[src/rtl/stick_pkg.sv]
// Shared types and constants for the channel arbiter slice.
package stick_pkg;

    localparam int unsigned CH_NUM = 4;
    localparam int unsigned CH_W   = 2;
    localparam int unsigned CNTR_W = 10;
    localparam int unsigned ADDR_W = 12;
    localparam int unsigned DATA_W = 32;

    typedef struct packed {
        logic [CNTR_W-1:0] cntr;
        logic [DATA_W-1:0] data;
    } fifo_entry_t;

    // First requester strictly after 'last', wrapping; returns 'last' when nothing requests.
    function automatic logic [CH_W-1:0] rr_pick(input logic [CH_NUM-1:0] req,
                                                 input logic [CH_W-1:0]   last);
        logic [CH_W-1:0] idx;
        logic [CH_W-1:0] pick;
        logic            found;
        pick  = last;
        found = 1'b0;
        for (int i = 1; i <= int'(CH_NUM); i++) begin
            idx = last + CH_W'(i);
            if (!found && req[idx]) begin
                pick  = idx;
                found = 1'b1;
            end
        end
        return pick;
    endfunction

endpackage

[src/rtl/chan_arb_if.sv]
// Channel-side inputs and filler write port of chan_arb, grouped as one bus.
interface chan_arb_if;
    import stick_pkg::*;

    logic [CH_NUM-1:0]             i_ch_en;
    logic [CH_NUM-1:0][DATA_W-1:0] i_data;
    logic [CH_NUM-1:0]             i_vld;
    logic [CH_NUM-1:0][CNTR_W-1:0] i_cntr;
    logic [CH_NUM-1:0]             i_cmpl;
    logic                          o_wr_vld;
    logic                          i_wr_rdy;
    logic [ADDR_W-1:0]             o_wr_addr;
    logic [DATA_W-1:0]             o_wr_data;

    modport master (
        input  i_ch_en, i_data, i_vld, i_cntr, i_cmpl, i_wr_rdy,
        output o_wr_vld, o_wr_addr, o_wr_data
    );

    modport slave (
        output i_ch_en, i_data, i_vld, i_cntr, i_cmpl, i_wr_rdy,
        input  o_wr_vld, o_wr_addr, o_wr_data
    );

endinterface

[src/rtl/chan_fifo.sv]
// Single-clock synchronous FIFO of fifo_entry_t; pointers carry an extra wrap bit.
module chan_fifo
    import stick_pkg::*;
#(
    parameter int unsigned DEPTH = 8
) (
    input  logic        clk20,
    input  logic        rst,
    input  logic        push_i,
    input  logic        pop_i,
    input  fifo_entry_t din_i,
    output fifo_entry_t dout_o,
    output logic        empty_o,
    output logic        full_o
);

    localparam int unsigned AW = $clog2(DEPTH);

    fifo_entry_t   mem_q [DEPTH];
    logic [AW:0]   wr_ptr_q;
    logic [AW:0]   rd_ptr_q;

    assign empty_o = (wr_ptr_q == rd_ptr_q);
    assign full_o  = (wr_ptr_q[AW] != rd_ptr_q[AW]) &&
                     (wr_ptr_q[AW-1:0] == rd_ptr_q[AW-1:0]);
    assign dout_o  = mem_q[rd_ptr_q[AW-1:0]];

    always_ff @(posedge clk20) begin
        if (push_i && !full_o) begin
            mem_q[wr_ptr_q[AW-1:0]] <= din_i;
        end
    end

    always_ff @(posedge clk20) begin
        if (rst) begin
            wr_ptr_q <= '0;
            rd_ptr_q <= '0;
        end else begin
            if (push_i && !full_o) begin
                wr_ptr_q <= wr_ptr_q + (AW+1)'(1);
            end
            if (pop_i && !empty_o) begin
                rd_ptr_q <= rd_ptr_q + (AW+1)'(1);
            end
        end
    end

endmodule

[src/rtl/chan_arb.sv]
// Round-robin merge of four channel streams into one filler write port, with frame tracking.
// Optional per-channel accept counters when CHAN_ARB_STATS_EN is defined.
module chan_arb
    import stick_pkg::*;
#(
    parameter int unsigned FIFO_DEPTH = 8
) (
    input  logic              clk20,
    input  logic              rst,
    input  logic              i_msync_n,
    chan_arb_if.master        bus,
    output logic [CH_NUM-1:0] o_ovf,
    output logic              o_frame_done
`ifdef CHAN_ARB_STATS_EN
    ,
    output logic [CH_NUM*16-1:0] o_stat_cnt
`endif
);

    logic [2:0] sync_q;
    logic       msync_fall;

    always_ff @(posedge clk20) begin
        if (rst) begin
            sync_q <= 3'b111;
        end else begin
            sync_q <= {sync_q[1:0], i_msync_n};
        end
    end

    // sync_q[1] is the synchronized level, sync_q[2] its previous value.
    assign msync_fall = sync_q[2] & ~sync_q[1];

    fifo_entry_t [CH_NUM-1:0] fifo_din;
    fifo_entry_t [CH_NUM-1:0] fifo_dout;
    logic [CH_NUM-1:0]        fifo_push;
    logic [CH_NUM-1:0]        fifo_pop;
    logic [CH_NUM-1:0]        fifo_empty;
    logic [CH_NUM-1:0]        fifo_full;
    logic [CH_NUM-1:0]        req_wr;

    assign req_wr    = bus.i_vld & bus.i_ch_en;
    assign fifo_push = req_wr & ~fifo_full;

    for (genvar c = 0; c < CH_NUM; c++) begin : g_fifo
        assign fifo_din[c] = '{cntr: bus.i_cntr[c], data: bus.i_data[c]};

        chan_fifo #(
            .DEPTH (FIFO_DEPTH)
        ) u_fifo (
            .clk20   (clk20),
            .rst     (rst),
            .push_i  (fifo_push[c]),
            .pop_i   (fifo_pop[c]),
            .din_i   (fifo_din[c]),
            .dout_o  (fifo_dout[c]),
            .empty_o (fifo_empty[c]),
            .full_o  (fifo_full[c])
        );
    end

    logic              wr_vld_q, wr_vld_d;
    logic [ADDR_W-1:0] addr_q, addr_d;
    logic [DATA_W-1:0] data_q, data_d;
    logic [CH_W-1:0]   last_grant_q, last_grant_d;
    logic [CH_W-1:0]   grant;
    logic              load_en;
    logic              any_req;

    assign load_en = ~wr_vld_q | bus.i_wr_rdy;
    assign any_req = ~&fifo_empty;
    assign grant   = rr_pick(~fifo_empty, last_grant_q);

    always_comb begin
        fifo_pop     = '0;
        wr_vld_d     = wr_vld_q;
        addr_d       = addr_q;
        data_d       = data_q;
        last_grant_d = last_grant_q;
        if (load_en) begin
            wr_vld_d = any_req;
            if (any_req) begin
                fifo_pop[grant] = 1'b1;
                addr_d          = {grant, fifo_dout[grant].cntr};
                data_d          = fifo_dout[grant].data;
                last_grant_d    = grant;
            end
        end
    end

    logic [CH_NUM-1:0] done_mask_q, done_mask_d;
    logic [CH_NUM-1:0] ovf_q, ovf_d;
    logic              frame_done_q;
    logic              frame_cond;

    assign frame_cond = (|bus.i_ch_en) && ((done_mask_q | ~bus.i_ch_en) == '1) &&
                        (&fifo_empty) && !wr_vld_q;

    // Fresh sets win over the msync / frame-completion clears.
    always_comb begin
        done_mask_d = ((frame_cond || msync_fall) ? '0 : done_mask_q) |
                      (bus.i_cmpl & bus.i_ch_en);
        ovf_d       = (msync_fall ? '0 : ovf_q) | (req_wr & fifo_full);
    end

    always_ff @(posedge clk20) begin
        if (rst) begin
            wr_vld_q     <= 1'b0;
            addr_q       <= '0;
            data_q       <= '0;
            last_grant_q <= CH_W'(CH_NUM - 1);
            done_mask_q  <= '0;
            ovf_q        <= '0;
            frame_done_q <= 1'b0;
        end else begin
            wr_vld_q     <= wr_vld_d;
            addr_q       <= addr_d;
            data_q       <= data_d;
            last_grant_q <= last_grant_d;
            done_mask_q  <= done_mask_d;
            ovf_q        <= ovf_d;
            frame_done_q <= frame_cond;
        end
    end

    assign bus.o_wr_vld  = wr_vld_q;
    assign bus.o_wr_addr = addr_q;
    assign bus.o_wr_data = data_q;
    assign o_ovf         = ovf_q;
    assign o_frame_done  = frame_done_q;

`ifdef CHAN_ARB_STATS_EN
    logic [CH_NUM-1:0][15:0] stat_q, stat_d;
    logic                    accept;

    assign accept = wr_vld_q & bus.i_wr_rdy;

    always_comb begin
        stat_d = stat_q;
        for (int c = 0; c < int'(CH_NUM); c++) begin
            if (msync_fall) begin
                stat_d[c] = '0;
            end
            if (accept && (addr_q[ADDR_W-1 -: CH_W] == CH_W'(c)) && (stat_d[c] != 16'hFFFF)) begin
                stat_d[c] = stat_d[c] + 16'd1;
            end
        end
    end

    always_ff @(posedge clk20) begin
        if (rst) begin
            stat_q <= '0;
        end else begin
            stat_q <= stat_d;
        end
    end

    assign o_stat_cnt = stat_q;
`endif

endmodule

[src/flat_wrapper.sv]
// flat-port wrapper written by rule: the top's interface ports become plain ports
module chan_arb_flat import stick_pkg::*;
#(
    parameter int unsigned FIFO_DEPTH = 8
)
  (clk20, rst, i_msync_n, o_ovf, o_frame_done, bus_i_ch_en, bus_i_data, bus_i_vld, bus_i_cntr, bus_i_cmpl, bus_i_wr_rdy, bus_o_wr_vld, bus_o_wr_addr, bus_o_wr_data);
  chan_arb_if bus_i ();
  input  logic clk20;
  input  logic rst;
  input  logic i_msync_n;
  output logic [CH_NUM-1:0] o_ovf;
  output logic o_frame_done;
  input wire logic [$bits(bus_i.i_ch_en)-1:0] bus_i_ch_en;
  input wire logic [$bits(bus_i.i_data)-1:0] bus_i_data;
  input wire logic [$bits(bus_i.i_vld)-1:0] bus_i_vld;
  input wire logic [$bits(bus_i.i_cntr)-1:0] bus_i_cntr;
  input wire logic [$bits(bus_i.i_cmpl)-1:0] bus_i_cmpl;
  input wire logic [$bits(bus_i.i_wr_rdy)-1:0] bus_i_wr_rdy;
  output wire logic [$bits(bus_i.o_wr_vld)-1:0] bus_o_wr_vld;
  output wire logic [$bits(bus_i.o_wr_addr)-1:0] bus_o_wr_addr;
  output wire logic [$bits(bus_i.o_wr_data)-1:0] bus_o_wr_data;
  assign bus_i.i_ch_en = bus_i_ch_en;
  assign bus_i.i_data = bus_i_data;
  assign bus_i.i_vld = bus_i_vld;
  assign bus_i.i_cntr = bus_i_cntr;
  assign bus_i.i_cmpl = bus_i_cmpl;
  assign bus_i.i_wr_rdy = bus_i_wr_rdy;
  assign bus_o_wr_vld = bus_i.o_wr_vld;
  assign bus_o_wr_addr = bus_i.o_wr_addr;
  assign bus_o_wr_data = bus_i.o_wr_data;
  chan_arb #(.FIFO_DEPTH(FIFO_DEPTH)) u_core (.clk20(clk20), .rst(rst), .i_msync_n(i_msync_n), .bus(bus_i), .o_ovf(o_ovf), .o_frame_done(o_frame_done));
endmodule
[config.mk]
export PLATFORM = asap7
export DESIGN_NAME = chan_arb_flat
export DESIGN_NICKNAME = d
export VERILOG_FILES = /design/src/rtl/stick_pkg.sv /design/src/rtl/chan_arb_if.sv /design/src/rtl/chan_fifo.sv /design/src/rtl/chan_arb.sv /design/src/flat_wrapper.sv
export SDC_FILE = /design/constraint.sdc
export NUM_CORES = 1
export LEC_CHECK = 0
export BUFFER_PORTS_ARGS = -buffer_cell BUFx4_ASAP7_75t_R
export CAP_MARGIN = 20
export CORE_MARGIN = 1
export CORE_UTILIZATION = 64
export CORNER = TC
export CTS_BUF_LIST = BUFx8_ASAP7_75t_R
export CTS_CLUSTER_DIAMETER = 50
export DETAILED_ROUTE_END_ITERATION = 10
export PLACE_DENSITY = 0.84
export SLEW_MARGIN = 20
export SYNTH_ARGS = -nofsm -noshare
export SYNTH_HDL_FRONTEND = slang
export SYNTH_SLANG_ARGS = --single-unit
[constraint.sdc]
# times in ps, capacitances in fF
create_clock -name clk20 -period 410 [get_ports clk20]
set_input_delay 41 -clock clk20 [delete_from_list [all_inputs] [get_ports clk20]]
set_output_delay 41 -clock clk20 [all_outputs]
set_load 5 [all_outputs]
==> qor.yml, run 1 <==
fin_tns_setup_ps: -1024
pwr_density_cell_nw_per_um2: 11900
nets: 8497
crit_top_cell: "AND3x1"
grt_max_degree: 95
hold_path.class: "in -> reg"
drc_errors: 0
timing.hold.ws_ps: 13.6
clock_path_buffers: 3
post-route-min-period_ps: 466
routed_via_density: 7.78
die-height_um: 40.6
setup_ws_ps: -55.5
grt_pass1_wl_mm: 33.3
tritoncts: "built"
power.total_mw: 12.6
fmax_mhz: 2150
slew_headroom: 0.0467
setup_viol: 51
cts_buffers: 168
min_path_cells: 4
crit_slowest_cell: "DFFHQNx1"
cp.required_ps: 513
m4_length_mm: 3.38
synthArstFlopShare: 0
startpoint_type: "flop"
grt_pass1_vias: 61300
ys_seq_elements: 1447
synth.area.top_cells: "DFFHQNx1, AO21x1, NOR2x1"
worstHoldStart: "bus_i_data[60]"
fillCellCount: 6970
drt_first_pass_iters: 9
root_buffer: "BUFx8"
dp_hpwl_mm: 14.5
synth.net_count: 7806
finalClockSkew_ps: 8.20
critical_path.max_stage_delay_ps: 71
cp_cell_sequence: "XOR2x2 -> OR4x1 -> AND3x1 -> AND2x2 -> AND3x1 -> BUFx24 -> NOR2x1 -> AO21x1 -> BUFx2"
outcome: "finished with violations"
irDropWorstVdd_v: 0.00705
yosysMostFrequentCell: "DFFHQNx1"
clk_pin_slew_ps: 16
yosysUniqueCellTypes: 33
start_util: 0.645
reg2regPathDepth: 9
synthCells: 7622
synth_area_um2: 954
crit_fanout: 84
end_kind: "flop"
violations: "negative setup slack"
cts_max_level: 4
final_core_util: 0.716
multi_input_area_um2: 452
path_class: "reg -> reg"
via_count: 68500
worstPathArrival_ps: 569
wl_mm: 22.2
top_level_ports: 234
die_area_um2: 1650
netlist.area_leader.share: 0.442
rows: 142
r2r_setup_slack_ps: -56
hold_viol: 0
ys_top_cells_by_count: "DFFHQNx1, AO21x1, NOR2x1, INVx1, OA211x2"
avgSynthCellArea_um2: 0.125
yosysSeqAreaShare: 0.442
power_leakage_nw: 972
yosys_warnings: 1
whs_endpoint: "u_core.g_fifo[1].u_fifo.mem_q[0][28]"
yosysTopAreaCell: "DFFHQNx1"
reg2reg_to: "u_core.g_fifo[2].u_fifo.mem_q[3][32]"
grt-ovfl-total: 0
die_w_um: 40.6
worst_slew_pin_slew_ps: 305
drive_gt1_frac: 0.263
cap_violations: 0
globalplace.congestion: 0.611
wl_m2_mm: 7.16
area_delta_synth_final_pct: 10.9
drv_slew: 0
clock-sinks: 1447
fin_crit_sh: 1.14
r2r_start: "u_core.g_fifo[2].u_fifo.rd_ptr_q[1]"
synth_flop_cell: "DFFHQNx1"
clk_latency_ps: 112
grtUsageTotal: 0.158
ant_nets: 0
drt_first_iter_violations: 2149
diodes: 0
wl_m3_mm: 10.8
fp.coreArea_um2: 1480
wl_per_cell_um: 2.53
port_buffers: 233
register_area_um2: 422
==> timing repair <==
item | in CTS | in global routing
setup buffers | 0 | 5
hold buffers | 711 | 0
gates resized for setup | 0 | 1
setup endpoints to repair | 0 | 28
hold endpoints to repair | 1366 | 0
==> kinds of logic (layout without fill, tap and decap cells) <==
| family | count (synthesis) | count (layout) | share of synthesized area |
|---|---|---|---|
| AO/OA/AOI/OAI | 2256 | 2256 | 0.237 |
| XOR/XNOR | 42 | 42 | 0.00708 |
| buffers and inverters | 1385 | 2206 | 0.0836 |
| flip-flops | 1447 | 1447 | 0.442 |
| AND/OR/NAND/NOR | 2492 | 2492 | 0.230 |
==> cell type report <==
type / instances / area share
Sequential cell: 1447 / 0.399
Clock inverter: 102 / 0.00532
Clock buffer: 198 / 0.0327
Inverter: 788 / 0.0326
Tap cell: 356 / 0.00981
Multi-Input combinational cell: 4790 / 0.427
Timing Repair Buffer: 1118 / 0.0931
==> worst max-delay path by stage <==
stage                                                    from                                    to  slack [ps]  depth (start not counted)
after floorplan           u_core.g_fifo[1].u_fifo.wr_ptr_q[2]                                  flop          29                         10
after global placement    u_core.g_fifo[1].u_fifo.rd_ptr_q[2]              u_core.bus.o_wr_data[13]          23                          8
after detailed placement  u_core.g_fifo[1].u_fifo.rd_ptr_q[2]              u_core.bus.o_wr_data[13]          15                          8
after CTS                 u_core.g_fifo[1].u_fifo.rd_ptr_q[2]               u_core.bus.o_wr_addr[1]          10                          8
after global routing      u_core.g_fifo[1].u_fifo.rd_ptr_q[2]              u_core.bus.o_wr_data[22]        -0.5                          9
final                     u_core.g_fifo[2].u_fifo.rd_ptr_q[1]  u_core.g_fifo[2].u_fifo.mem_q[3][32]         -56                          9
==> registers in the layout (all words and copies together), names as in the netlist, named ones only <==
name                           count
u_core.g_fifo.u_fifo.mem_q      1344
u_core.bus.o_wr_data              32
u_core.g_fifo.u_fifo.rd_ptr_q     16
u_core.g_fifo.u_fifo.wr_ptr_q     16
u_core.bus.o_wr_addr              12
u_core.done_mask_q                 4
u_core.o_ovf                       4
u_core.sync_q                      3
u_core.last_grant_q                2
u_core.bus.o_wr_vld                1
u_core.o_frame_done                1
==> per-stage QoR <==
stage / cell area [µm²] / worst slack [ps] / instances
after global routing: 1060 / -0.467 / 8799
after floorplan: 954 / 28.7 / 7622
after detailed placement: 965 / 15.1 / 7783
final: 1060 / -55.5 / 8799
after global placement: 965 / 22.6 / 7783
after CTS: 1060 / 9.73 / 8794
==> per-layer routing <==
layer | track usage | share of wire | vias up
M7 | 0 | 0.00013 | -
M6 | 0 | 0.00013 | 2
M5 | 0.0431 | 0.040 | 12
M4 | 0.0549 | 0.15 | 599
M3 | 0.326 | 0.49 | 4827
M2 | 0.348 | 0.32 | 36400
M1 | - | - | 26700
==> critical path: cells and delay by family (launching register included) <==
family / cells / cell delay, ps
AO/OA/AOI/OAI: 1 / 30
XOR/XNOR: 1 / 43
buffers and inverters: 2 / 52
flip-flops: 1 / 71
AND/OR/NAND/NOR: 5 / 167
==> report_power, final <==
| part | internal (mW) | switching [mW] | total [mW] |
|---|---|---|---|
| clock | 1.68 | 1.49 | 3.18 |
| combinational | 1.88 | 1.81 | 3.69 |
| sequential | 5.26 | 0.508 | 5.77 |
| total | 8.82 | 3.81 | 12.6 |
==> cell usage in the layout (no fill, tap or decap), drive strengths merged <==
master   instances
DFFHQN        1447
AO21          1368
NOR2          1365
BUF           1316
INV            889
OA211          752
NAND2          687
OR3            241
OR4             94
AO221           85
AND3            54
AND2            29
XNOR2           26
OA21            26
XOR2            16
OR2             15
OAI21           11
AND4             5
AOI21            4
OAI22            4
AO22             3
OR5              2
AO32             1
AOI221           1
AOI211           1
CKINVDC          1
Power figures use the tool's default switching activity.
==> run 2: changes to the inputs <==
Settings changed: CORE_UTILIZATION 64 to 60, PLACE_DENSITY 0.84 to 0.8.
==> run 2 against run 1 <==
Net effect: the flow still finishes with violations (negative setup slack); sequential share of layout area shrank 0.15 points; combinational power barely moved; worst hold slack worse by 3.3 ps; final cell count grew 0.33%; critical endpoint is now u_core.bus.o_wr_data[7]; largest cell class unchanged; largest power group unchanged.
==> qor.yml, run 2 (synthesis gave the netlist of run 1 again) <==
outcome: "finished with violations"
violations: "negative setup slack"
fillCellCount: 7930
cts_buffers: 168
grt-ovfl-total: 0
finalClockSkew_ps: 9.34
layout_commonest_cell: "DFFHQNx1"
routed_via_density: 7.72
hold_path.class: "in -> reg"
diodes: 0
slew_headroom: 0.188
worstPathArrival_ps: 530
top_level_ports: 234
stdcell_count: 8828
final_core_util: 0.672
port_buffers: 233
grt_pass1_wl_mm: 33.4
hold_viol: 0
globalplace.congestion: 0.607
clock-sinks: 1447
wl_m3_mm: 11.0
postLayoutCellArea_um2: 1060
p_clk_frac: 0.254
irDropWorstVdd_v: 0.00736
via_count: 68200
post-route-min-period_ps: 427
ant_nets: 0
cts_max_level: 4
drive_gt1_frac: 0.265
crit_fanout: 130
die-height_um: 41.9
fin_tns_setup_ps: -119
final_cell_mix: "DFFHQNx1, AO21x1, NOR2x1"
dp_hpwl_mm: 14.7
combPwrFrac: 0.291
grt_pass1_vias: 60700
drc_errors: 0
drv_slew: 0
power.total_mw: 12.7
cp_cell_sequence: "BUFx24 -> OA211x2 -> OR3x1 -> AO221x1 -> OA211x2 -> OR3x1"
power_switching_mw: 3.83
setup_viol: 20
largest_reg_flops: 1344
drt_first_pass_iters: 5
start_util: 0.604
root_buffer: "BUFx8"
path_class: "reg -> reg"
place_ws_ps: 11.4
dp.cells: 7799
wl_mm: 22.5
die_w_um: 41.9
fmax_mhz: 2340
cap_violations: 0
tritoncts: "built"
power_leakage_nw: 982
grtUsageTotal: 0.150
placed_area_um2: 967
end_kind: "flop"
pwr_density_cell_nw_per_um2: 11900
drt_first_iter_violations: 2054
startpoint_type: "flop"
rows: 147
setup_ws_ps: -16.9
fin_crit_sh: 1.04
swShare: 0.302
p_int_mw: 8.86
clk_pin_slew_ps: 16
critical_path.max_stage_delay_ps: 79
clk_latency_ps: 112
nets: 8510
cp.required_ps: 513
wl_per_cell_um: 2.55
p_seq_frac: 0.455
clock_path_buffers: 3
grt_max_degree: 131
crit_slowest_cell: "OA211x2"
area_delta_synth_final_pct: 11.3
die_area_um2: 1750
wl_m2_mm: 7.67
worst_slew_pin_slew_ps: 260
timing.hold.ws_ps: 10.4
m4_length_mm: 3.17
fp.coreArea_um2: 1580
run 2: changes by cell type in the layout (fill, tap and decap cells not counted), moves of 3 or more:
cell	before	now
INVx3	6	3
AND3x1	52	49
BUFx24	5	9
BUFx3	83	87
BUFx8	198	203
BUFx6f	70	73
run 2: repair_timing:
action / CTS / global route
setup buffers: 0 / 12
setup endpoints to repair: 0 / 46
hold endpoints to repair: 1359 / 0
resized for setup: 0 / 9
hold buffers: 713 / 0
run 2: final timing paths:
| path | cells after the start | slack [ps] | end | from |
|---|---|---|---|---|
| worst max-delay path | 6 | -17 | u_core.bus.o_wr_data[7] | flop |
| worst max register to register | 6 | -17 | u_core.bus.o_wr_data[7] | flop |
| worst min register to register | 1 | 47 | u_core.sync_q[1] | u_core.sync_q[0] |
| worst min-delay path | 4 | 10 | u_core.g_fifo[1].u_fifo.mem_q[4][36] | bus_i_cntr[14] |
run 2: area by class of cell:
class	count	area [µm²]	share of cell area
timing repair buffer	1131	101	0.0953
clock buffer	203	35.5	0.0335
inverter	788	34.5	0.0325
clock inverter	101	5.23	0.00493
multi-input combinational	4790	452	0.426
sequential	1447	422	0.398
tap	368	10.7	0.0101
run 2: routing by layer:
layer / GRT usage / share of wire
M5: 0.0311 / 0.029
M3: 0.309 / 0.49
M7: 0 / 0
M6: 0 / 0.000089
M2: 0.340 / 0.34
M4: 0.0502 / 0.14
run 2: power by group through the flow:
stage | Combinational (mW) | Clock [mW] | Sequential [mW]
finish | 3.69 | 3.22 | 5.77
global route | 3.83 | 3.36 | 5.80
CTS | 3.63 | 3.22 | 5.77
detailed placement | 3.45 | 0 | 5.89
global placement | 3.42 | 0 | 5.88
floorplan | 2.95 | 0 | 5.82
run 2: worst max-delay path, delay by kind of cell, from the launching register on:
| kind | cells | cell delay, ps |
|---|---|---|
| AOI/OAI and AO/OA | 3 | 148 |
| DFF | 1 | 77 |
| and+or+nand+nor | 2 | 71 |
| buffers and inverters | 1 | 40 |
==> run 3: changes to the inputs <==
Settings changed: ABC_AREA set to 1, PLACE_DENSITY 0.8 to 0.79.
==> run 3 against run 2 <==
Net effect: area after synthesis grew 3.0%; count of clock-buffer cells in the layout shrank 2; critical endpoint is now u_core.g_fifo[3].u_fifo.rd_ptr_q[0]; maximum frequency up 4.5%; the flow now finishes without violations.
==> qor.yml, run 3 <==
yosysTopAreaCell: "DFFHQNx1"
combPwrFrac: 0.395
clock_path_buffers: 3
slew_headroom: 0.397
yosysMostFrequentCell: "AO21x1"
synth.net_count: 7831
crit_fanout: 28
power_switching_mw: 5.01
clk_latency_ps: 114
path_buf_inv: 3
fin_tns_setup_ps: 0
outcome: "completed"
grtUsageTotal: 0.154
diodes: 0
multi_input_area_um2: 511
synthArstFlopShare: 0
whs_endpoint: "u_core.g_fifo[1].u_fifo.mem_q[2][12]"
grt_pass1_wl_mm: 35.4
place_ws_ps: 3.52
crit_slowest_cell: "DFFHQNx1"
synthCells: 7647
min_path_cells: 4
register_area_um2: 422
drt_first_iter_violations: 1462
finalClockSkew_ps: 10.1
yosys_warnings: 1
startpoint_type: "flop"
synth_area_um2: 983
synth_flop_cell: "DFFHQNx1"
p_clk_frac: 0.226
p_seq_frac: 0.379
avgSynthCellArea_um2: 0.129
die_area_um2: 1800
yosysUniqueCellTypes: 30
die-height_um: 42.5
p_int_mw: 9.16
layout_commonest_cell: "AO21x1"
post-route-min-period_ps: 408
ant_nets: 0
nets: 8583
irDropWorstVdd_v: 0.0108
tritoncts: "built"
drive_gt1_frac: 0.368
r2r_setup_slack_ps: 2
end_kind: "flop"
grt_max_degree: 85
routed_via_density: 7.93
yosysSeqAreaShare: 0.429
setup_ws_ps: 1.59
grt-ovfl-total: 0
fillCellCount: 8107
cts_max_level: 4
fin_crit_sh: 0.996
reg2reg_to: "u_core.g_fifo[3].u_fifo.rd_ptr_q[0]"
drc_errors: 0
ys_seq_elements: 1447
wl_mm: 23.6
cap_violations: 0
swShare: 0.354
area_delta_synth_final_pct: 11.9
drt_first_pass_iters: 4
path_delay_family: "compound AO/OA/AOI/OAI gates"
setup_viol: 0
final_cell_mix: "AO21x1, DFFHQNx1, NAND2x1"
worstPathArrival_ps: 499
synth.area.top_cells: "DFFHQNx1, AO21x1, OA21x2"
netlist.area_leader.share: 0.429
postLayoutCellArea_um2: 1100
drv_slew: 0
r2r_start: "u_core.g_fifo[2].u_fifo.wr_ptr_q[3]"
cp_cell_sequence: "BUFx3 -> XNOR2x2 -> NAND2x1 -> OAI21x1 -> NAND2x1 -> NOR2x1 -> NOR2x1 -> AOI21x1 -> OAI21x1 -> INVx2 -> BUFx10 -> AO21x1 -> AOI21x1"
root_buffer: "BUFx8"
worstHoldStart: "bus_i_data[44]"
clock-sinks: 1447
port_buffers: 233
power_leakage_nw: 1120
cp.required_ps: 500
fp.coreArea_um2: 1620
fmax_mhz: 2450
cts_buffers: 171
die_w_um: 42.5
path_class: "reg -> reg"
dp_hpwl_mm: 15.1
via_count: 70500
start_util: 0.605
hold_path.class: "in -> reg"
clk_pin_slew_ps: 18
hold_viol: 0
ys_top_cells_by_count: "AO21x1, DFFHQNx1, NAND2x1, OA21x2, AND2x2"
reg2regPathDepth: 13
critical_path.max_stage_delay_ps: 64
grt_pass1_vias: 63200
wl_per_cell_um: 2.66
largest_reg_flops: 1344
placed_area_um2: 1010
worst_slew_pin_slew_ps: 193
top_level_ports: 234
globalplace.congestion: 0.622
rows: 149
pwr_density_cell_nw_per_um2: 12900
## run 3: area by class of cell
class                           count  share of cell area
Inverter                          110             0.00471
Timing Repair Buffer             1191               0.101
Multi-Input combinational cell   5478               0.465
Sequential cell                  1447               0.384
Tap cell                          373             0.00989
Clock buffer                      201              0.0320
Clock inverter                     86             0.00447
## run 3: layer usage
metal | wire, µm | vias to the layer above | GRT usage
M1 | - | 27100 | -
M2 | 8370 | 38400 | 0.355
M3 | 11600 | 4534 | 0.318
M4 | 3000 | 471 | 0.0457
M5 | 661 | 2 | 0.0309
M6 | 1 | 0 | 0
M7 | 0 | - | 0
## run 3: worst max path at each step
stage / startpoint / end / slack, ps / depth (start not counted)
3_3_place_gp: u_core.last_grant_q[1] / u_core.g_fifo[3].u_fifo.rd_ptr_q[0] / 11 / 12
2_1_floorplan: u_core.g_fifo[1].u_fifo.rd_ptr_q[0] / u_core.g_fifo[1].u_fifo.mem_q[3][23] / 26 / 13
3_5_place_dp: u_core.last_grant_q[1] / u_core.g_fifo[3].u_fifo.rd_ptr_q[0] / 4 / 12
6_report: u_core.g_fifo[2].u_fifo.wr_ptr_q[3] / u_core.g_fifo[3].u_fifo.rd_ptr_q[0] / 2 / 13
5_1_grt: u_core.last_grant_q[0] / u_core.bus.o_wr_data[3] / -0.7 / 13
4_1_cts: u_core.g_fifo[3].u_fifo.wr_ptr_q[0] / u_core.g_fifo[3].u_fifo.mem_q[6][35] / 9 / 11
## run 3: power groups by stage
stage	clock (mW)	sequential, mW	combinational (mW)
finish	3.20	5.38	5.60
global route	3.34	5.40	5.78
CTS	3.19	5.37	5.47
detailed placement	0	5.50	5.33
global placement	0	5.49	5.29
floorplan	0	5.43	4.41
## run 3: per-stage QoR
step / std cells / utilization / hold slack, ps / power [mW]
floorplan: 7647 / - / 45.7 / 9.83
global placement: 7878 / 0.619 / 46.6 / 10.8
detailed placement: 7878 / 0.619 / 46.6 / 10.8
CTS: 8871 / 0.675 / 0.0284 / 14.0
global route: 8886 / 0.677 / 1.20 / 14.5
finish: 8886 / 0.677 / 10.3 / 14.2
## run 3: logic make-up (layout without fill, tap and decap cells)
kind of cell | count (synthesis) | after routing | synth area share
AOI/OAI and AO/OA | 3076 | 3076 | 0.299
and+or+nand+nor | 2358 | 2358 | 0.214
DFF | 1447 | 1447 | 0.429
buffers and inverters | 722 | 1588 | 0.0511
xor gates and xnor gates | 44 | 44 | 0.00724
## run 3: what timing repair did
action	CTS	global route
pin swaps	0	7
hold buffers	705	0
hold endpoints to repair	1368	0
gates resized for setup	1	11
setup buffers	1	13
gates cloned	0	2
endpoints found under the setup margin	4	74
## run 3: tightest hold or removal path: stages
cell and delay [ps]:
BUFx2 15, BUFx4 25, BUFx2 28, OA21x2 27
